## src/rtl/fx_channel_scheduler.sv

```systemverilog
// Time-shares one mono effect between the left and right channels of a stereo frame.
// Optional dropped-frame counter is enabled with `define FX_DROP_CNT_EN.
module fx_channel_scheduler #(
    parameter int EFFECT_LATENCY = 2,
    parameter int DROP_CNT_W     = 8
) (
    input  logic                  CLK,
    input  logic                  RESET_N,
    input  logic                  frame_valid,
    input  logic [15:0]           left_in,
    input  logic [15:0]           right_in,
    input  logic                  gain_sw,
    input  logic                  bypass_sw,
    output logic [15:0]           fx_input_frame,
    output logic                  fx_gain,
    input  logic [15:0]           fx_output_frame,
    output logic [15:0]           left_out,
    output logic [15:0]           right_out,
    output logic                  out_valid,
    output logic                  busy,
    output logic [DROP_CNT_W-1:0] drop_count,
    output logic [1:0]            state_dbg
);

    localparam logic [1:0] IDLE  = 2'd0;
    localparam logic [1:0] RUN_L = 2'd1;
    localparam logic [1:0] RUN_R = 2'd2;
    localparam logic [1:0] DONE  = 2'd3;

    localparam logic [3:0] LAT = 4'(EFFECT_LATENCY);

    logic [1:0]  state;
    logic [3:0]  cnt;
    logic [15:0] left_lat;
    logic [15:0] right_lat;
    logic [15:0] left_res;
    logic        last;

    // Handshake: frame_valid is a one-cycle strobe with an implied ready of !busy;
    // a strobe that arrives while busy is high is dropped, never queued.
    assign last      = (cnt == LAT);
    assign busy      = (state != IDLE);
    assign out_valid = (state == DONE);
    assign state_dbg = state;

    always_ff @(posedge CLK or negedge RESET_N) begin
        if (!RESET_N) begin
            state     <= IDLE;
            cnt       <= '0;
            left_lat  <= '0;
            right_lat <= '0;
            left_res  <= '0;
            left_out  <= '0;
            right_out <= '0;
            fx_gain   <= 1'b0;
        end else begin
            case (state)
                IDLE: begin
                    if (frame_valid) begin
                        left_lat  <= left_in;
                        right_lat <= right_in;
                        fx_gain   <= gain_sw;
                        cnt       <= '0;
                        // Bypassed frames skip the effect; outputs load on entry to DONE.
                        if (bypass_sw) begin
                            left_out  <= left_in;
                            right_out <= right_in;
                            state     <= DONE;
                        end else begin
                            state <= RUN_L;
                        end
                    end
                end
                RUN_L: begin
                    if (last) begin
                        left_res <= fx_output_frame;
                        cnt      <= '0;
                        state    <= RUN_R;
                    end else begin
                        cnt <= cnt + 4'd1;
                    end
                end
                RUN_R: begin
                    if (last) begin
                        left_out  <= left_res;
                        right_out <= fx_output_frame;
                        cnt       <= '0;
                        state     <= DONE;
                    end else begin
                        cnt <= cnt + 4'd1;
                    end
                end
                default: state <= IDLE;
            endcase
        end
    end

    always_comb begin
        fx_input_frame = '0;
        case (state)
            RUN_L:   fx_input_frame = left_lat;
            RUN_R:   fx_input_frame = right_lat;
            default: fx_input_frame = '0;
        endcase
    end

`ifdef FX_DROP_CNT_EN
    logic [DROP_CNT_W-1:0] drop_q;

    // Saturates so a long overload never wraps back to a small count.
    always_ff @(posedge CLK or negedge RESET_N) begin
        if (!RESET_N) begin
            drop_q <= '0;
        end else if (frame_valid && busy && (drop_q != '1)) begin
            drop_q <= drop_q + DROP_CNT_W'(1);
        end
    end

    assign drop_count = drop_q;
`else
    assign drop_count = '0;
`endif

endmodule
```

## config.mk

```make
export PLATFORM = ihp-sg13g2
export DESIGN_NAME = fx_channel_scheduler
export DESIGN_NICKNAME = d
export VERILOG_FILES = /design/src/rtl/fx_channel_scheduler.sv
export SDC_FILE = /design/constraint.sdc
export NUM_CORES = 1
export LEC_CHECK = 0
export CORE_ASPECT_RATIO = 0.9
export CORE_MARGIN = 20
export CORE_UTILIZATION = 38
export CTS_BUF_LIST = sg13g2_buf_4 sg13g2_buf_8 sg13g2_buf_16
export DETAILED_ROUTE_END_ITERATION = 8
export DONT_BUFFER_PORTS = 1
export PLACE_DENSITY_LB_ADDON = 0.12
export SLEW_MARGIN = 15
export SYNTH_ARGS = -nofsm -noshare
export SYNTH_HDL_FRONTEND = slang
export SYNTH_SLANG_ARGS = --single-unit
```

## constraint.sdc

```tcl
create_clock -name CLK -period 2.05 [get_ports CLK]
set_input_delay 0.41 -clock CLK [delete_from_list [all_inputs] [get_ports CLK]]
set_output_delay 0.41 -clock CLK [all_outputs]
set_load 0.02 [all_outputs]
```

== Word-level counts from Yosys, hierarchy flattened ==
Index checks and enable logic that the tools add are counted.

* $add $sub $neg: 1
* Equality and inequality tests: 8
* Muxes and demuxes: 17
* Reductions and logical operators: 10

{| class="wikitable"
|+ Operator list
! kind !! count
|-
| $mux 16 || 6
|-
| $pmux 16 s2 || 3
|-
| $mux 2 || 4
|-
| $mux 4 || 2
|-
| $ne 2x2->1 const B || 4
|-
| $pmux 4 s2 || 1
|-
| $pmux 2 s3 || 1
|-
| $reduce_and 2->1 || 3
|-
| $reduce_bool 2->1 || 3
|-
| $add 4x1->4 const B || 1
|-
| $eq 2x2->1 const B || 2
|-
| $eq 4x2->1 const B || 1
|-
| $reduce_and 4->1 || 1
|-
| $reduce_and 3->1 || 1
|-
| $eq 2x1->1 const B || 1
|-
| $logic_not 2->1 || 1
|-
| $reduce_or 2->1 || 1
|}

* Register bits: 87
* Output and inout bits: 61
* Word-level logic and storage cells: 44

== Logic depth before layout (Yosys ltp) ==
Gate-level depths: netlist of run 1.

* Depth after elaboration: 4
* Mapped depth: 7
* Depth with buffers taken out: 4

== Worst setup path before layout of run 1 ==
Ideal clock, no wire load.

* Kind: flip-flop to output port
* From: reg state[1], in the netlist state_dbg[1]
* To: out fx_input_frame[10]
* Arrival time: 927 ps
* Slack: 713 ps
* Cell stages (with the launch flop): 6
* Path buffers: 2
* Path through: dfrbpq_1 > buf_4 > nor2b_1 > buf_2 > a22oi_1 > inv_1

* Word-level cells in the longest chain between the ends: 2
* Elaborated cells on any way between the ends: 3
* Classes of those cells: eq/ne (2); mux (1)

{| class="wikitable"
|+ Ends and longest elaborated chain
! element !! RTL line !! RTL
|-
| start: declaration || 32 || <nowiki>logic [1:0] state;</nowiki>
|-
| start signal: assignment || 48 || <nowiki>state <= IDLE;</nowiki>
|-
| start signal: assignment || 68 || <nowiki>state <= DONE;</nowiki>
|-
| start signal: assignment || 70 || <nowiki>state <= RUN_L;</nowiki>
|-
| $eq 2x2->1 / $eq 2x1->1 (equally long branches) || 100 || <nowiki>case (state)</nowiki>
|-
| $pmux 16 s2 (*) || 100 ||
|-
| end: declaration || 14 || <nowiki>output logic [15:0] fx_input_frame,</nowiki>
|}

Every way passes the cells marked *; elsewhere a longest branch is shown, timed or not.

== Worst setup path in the final report of run 1 ==
* From: reg state[1], in the netlist state_dbg[1]
* To: out fx_input_frame[0]

Same word-level chain as after synthesis.

==> metrics.txt, run 1 <==
status=complete, but fails checks; failing checks=fanout limit; worst-margin pin slew=0.319 ns; Yosys top cell area share=58.8%; Core Region=0.0181 mm²; Worst setup SP type=flip-flop; largest cells by area after synthesis=dfrbpq_1 (59%), mux2_1 (29%), a22oi_1 (2.4%); Final setup viols=0; max-fanout violation count=1; worst path bufs/invs=2; die width=186 µm; 1st-iter DRT viols=93; Rows=33; Setup Total Neg Slack=0 ns; routed vias=2144; Syn. warnings=1; # fillers=1010; Hold Path Class=input pin to asynchronous set/reset pin; Critical Path Max Stage Delay=0.23 ns; worst skew pair latency=0.29 ns; relative slew slack=87.3%; All-Layer GR Usage=5.80%; #FFs+latches synth=87; Area Overhead vs Synth=10.0%; slowest CP cell=dfrbpq_1; clock period minus worst slack=1.60 ns; first-pass GRT wire length=19.5 mm; CTS buffer count=17; Pleak=0.694 µW; Setup crit end kind=output port; Final WS setup=0.447 ns; via density per instance=6.56; largest net degree at the start of global routing=88; final WL=13.4 mm; Clock transition at path regs=0.03 ns; initial antenna violation count=0; Slew Limit Fails=0; fmax=0.624 GHz; Mapped Cells=295; Stages on worst setup path=4; H-tree depth=4; post-synth top area cell=dfrbpq_1; Cell variety after synth=23; Remaining Overflow, GRT=0; VDD IR max=5770 µV; Synth Flop Type=dfrbpq_1; CTS tree=done; WHS=0.228 ns; mean post-synth cell area=24.6 µm²; final worst-path cycle share=78.2%; DRC viols=0; post-cts sizing count=0; global placer's final weighted congestion=0.545; RSZ-0062 raised after global routing=no; Place WS=0.672 ns; height of the die=171 µm; I/O Pins=114; CTS Root Cell=buf_8; Initial DRT Pass Iterations=4; Worst Path Max Fanout=7; Max Cap Violations=0; top cells by count, synth=mux2_1 (116), dfrbpq_1 (87), inv_1 (20), a22oi_1 (16); CTS sink cnt=87; clk buf depth=2; cell family with most CP delay=buffers and inverters; Pwr per Cell Area=886 mW/mm²; top-count cell post-synth=mux2_1; tap cells=0; sequential share of the synthesized area=58.8%; die area=0.0317 mm²; WL per Instance=41.1 µm; Starting Density=40.1%; PortBufs=0; CP Cell Sequence=nor2b_1 > buf_1 > a22oi_1 > inv_1; Worst EP arrival=1.19 ns; kind of critical path=flip-flop to output port; R2R depth=5; Mapped Area=0.00725 mm²; Nets=373; share of post-route cells with drive strength above 1=6.73%; postcts setup bufs=0; diode count=0; Critical Path RT=1.64 ns; final hold violations=0; hold buffers post-CTS=0; number of global-route vias before repair=2490; worst clock skew=0.00611 ns; DPL Wire Length=10.3 mm; ANT nets after route=0
==> flip-flops by register name, summed over array words and instances (netlist names) <==
| name | cells |
|---|---|
| right_out | 16 |
| state_dbg | 2 |
| right_lat | 16 |
| fx_gain | 1 |
| left_lat | 16 |
| left_out | 16 |
| cnt | 4 |
| left_res | 16 |
==> power by group <==
part / switching (µW) / internal, µW
combinational: 601 / 750
sequential: 526 / 3470
clock: 535 / 1180
total: 1660 / 5400
==> logic make-up after synthesis <==
| logic type | share of synthesized area (%) |
|---|---|
| compound gates | 3.55 |
| xor+xnor | 0.200 |
| buf+inv | 5.76 |
| flops | 58.8 |
| mux | 29.0 |
| other cells | 0.100 |
| simple gates | 2.53 |
==> area by class of cell <==
type | count | area [µm²] | area share, %
timing repair buffer | 25 | 185 | 2.32
clock inverter | 9 | 49.0 | 0.614
sequential | 87 | 4260 | 53.5
tie | 8 | 58.1 | 0.728
inverter | 20 | 109 | 1.37
multi-input combinational | 161 | 2560 | 32.1
clock buffer | 17 | 749 | 9.40
==> metal layers <==
layer | vias to the layer above | track usage [%] | wire (µm)
Metal5 | - | 0 | 0
Metal1 | 1149 | - | -
Metal2 | 991 | 12.9 | 6760
Metal3 | 4 | 10.5 | 6640
Metal4 | 0 | 0 | 23
==> worst register-to-register path, stage delays in order (launching register included) <==
cell,delay [ns]
dfrbpq_1,0.23
nand2b_1,0.21
o21ai_1,0.17
buf_2,0.19
buf_1,0.23
mux2_1,0.20
==> per-stage QoR <==
| step | instances | total power (µW) | instance area (µm²) | utilization (%) |
|---|---|---|---|---|
| floorplan | 302 | 5100 | 7300 | - |
| global placement | 301 | 5410 | 7170 | 39.7 |
| detailed placement | 301 | 5420 | 7170 | 39.7 |
| CTS | 327 | 7160 | 7970 | 44.1 |
| global route | 327 | 7400 | 7970 | 44.1 |
| finish | 327 | 7060 | 7970 | 44.1 |
==> final timing paths <==
| path | start | to | slack [ns] |
|---|---|---|---|
| max in group asynchronous | RESET_N | left_res[5] | 1.77 |
| min reg2reg | cnt[3] | cnt[3] | 0.31 |
| min | RESET_N | left_res[2] | 0.23 |
| max | state_dbg[1] | fx_input_frame[0] | 0.45 |
| min in group CLK | fx_output_frame[12] | left_res[12] | 0.25 |
| max reg2reg | state_dbg[1] | left_out[7] | 0.71 |
==> cells in the final DEF, fill, tap and decap left out <==
cell type / n
a21oi_1: 3
nor2b_2: 1
a221oi_1: 2
buf_8: 1
or2_1: 1
nand3b_1: 1
nand3_1: 4
mux2_1: 116
buf_1: 23
buf_2: 2
nor2b_1: 1
dfrbpq_1: 87
nand2b_1: 3
nor2_2: 2
nor2_1: 2
xor2_1: 1
o21ai_1: 3
nand2_1: 3
inv_1: 29
and2_1: 2
tielo: 8
a22oi_1: 16
buf_16: 16
No activity file was read; power rests on OpenSTA's default activity.
==> inputs of run 2 (changes only) <==
Clock period 2.05 ns to 1.3 ns, I/O delays scaled along.
==> metrics.txt, run 2 (synthesis gave the netlist of run 1 again) <==
Core Region=0.0181 mm²; RSZ-0062 raised after global routing=yes; final hold violations=0; die width=186 µm; Nets=382; final worst-path cycle share=94.8%; CTS tree=done; Setup Total Neg Slack=0 ns; global placer's final weighted congestion=0.533; Initial DRT Pass Iterations=4; placed insts=309; Worst Path Max Fanout=7; fmax=0.811 GHz; clk buf depth=2; relative slew slack=90.7%; height of the die=171 µm; Metal3 usage=10.2%; tap cells=0; Worst setup SP type=flip-flop; GR peak layer=Metal2; DRC viols=0; largest net degree at the start of global routing=88; most common cell after layout, fill and taps aside=mux2_1; Finished Layout Cells=336; Worst EP arrival=0.97 ns; Slew Limit Fails=0; first-pass GRT wire length=19.5 mm; Remaining Overflow, GRT=0; die area=0.0317 mm²; WHS=0.0740 ns; worst clock skew=0.00823 ns; PortBufs=0; max-fanout violation count=1; clock period minus worst slack=1.23 ns; share of post-route cells with drive strength above 1=16.7%; Area Overhead vs Synth=13.2%; VDD IR max=35200 µV; WL per Instance=40.5 µm; CP Cell Sequence=nor2b_2 > buf_2 > buf_8 > a22oi_1 > inv_2; Critical Path RT=1.04 ns; Clock transition at path regs=0.03 ns; final core utilization=45.4%; CTS buffer count=17; number of global-route vias before repair=2464; Hold Path Class=input pin to asynchronous set/reset pin; ANT nets after route=0; final WL=13.6 mm; most frequent cells in the layout=mux2_1 (116), dfrbpq_1 (85), a22oi_1 (16), buf_16 (16), buf_1 (16); DPL Wire Length=10.3 mm; Rows=33; Global Route Metal2 Usage=13.3%; cell family with most CP delay=buffers and inverters; I/O Pins=114; worst path bufs/invs=3; H-tree depth=4; Pleak=0.690 µW; slowest CP cell=dfrbpq_2; Critical Path Max Stage Delay=0.21 ns; routed vias=2216; diode count=0; # fillers=987; Tot Pwr=11400 µW; Pwr per Cell Area=1390 mW/mm²; Starting Density=40.1%; worst skew pair latency=0.29 ns; All-Layer GR Usage=5.79%; Setup crit end kind=output port; Metal4 Track Usage GR=0%; via density per instance=6.60; Max Cap Violations=0; CTS sink cnt=87; CTS Root Cell=buf_8; worst-margin pin slew=0.233 ns; status=complete, but fails checks; kind of critical path=flip-flop to output port; 1st-iter DRT viols=79; Final setup viols=0; initial antenna violation count=0; failing checks=fanout limit
run 2: changes by cell type in the layout (fill, tap and decap cells not counted):
cell,previous run,this run
nor2b_1,1,0
buf_1,23,16
dfrbpq_1,87,85
dfrbpq_2,0,2
inv_1,29,14
buf_4,0,3
nor2b_2,1,2
inv_2,0,15
buf_8,1,7
buf_2,2,9
run 2: what timing repair did:
| item | 4_1_cts | 5_1_grt |
|---|---|---|
| setup endpoints to repair | 15 | 17 |
| setup buffers | 1 | 0 |
| resized for setup | 23 | 6 |
| hold buffers | 0 | 0 |
| gates cloned | 0 | 0 |
run 2: through the flow:
stage	setup WS (ns)	instance area, µm²
6_report	0.0671	8200
5_1_grt	-0.00794	8200
4_1_cts	-0.00654	8170
3_5_place_dp	0.0791	7310
3_3_place_gp	0.123	7310
2_1_floorplan	0.113	7300
run 2: area by class of cell:
cell class	count	area [µm²]	share of cell area [%]
inverters	20	136	1.66
clock inverters	9	49.0	0.597
clock buffers	17	749	9.13
flip-flops and latches	87	4270	52.0
tie cells	8	58.1	0.708
multi-input cells	161	2560	31.2
repair buffers	34	383	4.67
run 2: worst register-to-register path, stage by stage, from the launching register on:
cell      delay (ns)
dfrbpq_1        0.20
nor2_2          0.08
nand3b_1        0.14
o21ai_1         0.15
buf_2           0.19
buf_4           0.17
mux2_1          0.16
run 2: where the power goes:
group          internal, µW  switching [µW]  total, µW
registers              5480             806       6290
clock network          1860             852       2710
logic                  1340            1030       2380
total                  8680            2690      11400
run 2: final timing paths:
| path | from | endpoint | slack (ns) | depth (start not counted) |
|---|---|---|---|---|
| max reg2reg | cnt[2] | left_out[10] | 0.09 | 6 |
| min reg2reg | cnt[3] | cnt[3] | 0.31 | 1 |
| max | state_dbg[1] | fx_input_frame[8] | 0.07 | 5 |
| min | RESET_N | left_res[2] | 0.07 | 0 |
| max in group asynchronous | RESET_N | left_lat[10] | 1.18 | 0 |
| min in group CLK | right_in[1] | right_lat[1] | 0.09 | 1 |
run 2: layer usage:
metal | vias up | wire [µm]
Metal3 | 10 | 6550
Metal2 | 1032 | 7000
Metal1 | 1174 | -
Metal4 | 0 | 68
Metal5 | - | 0
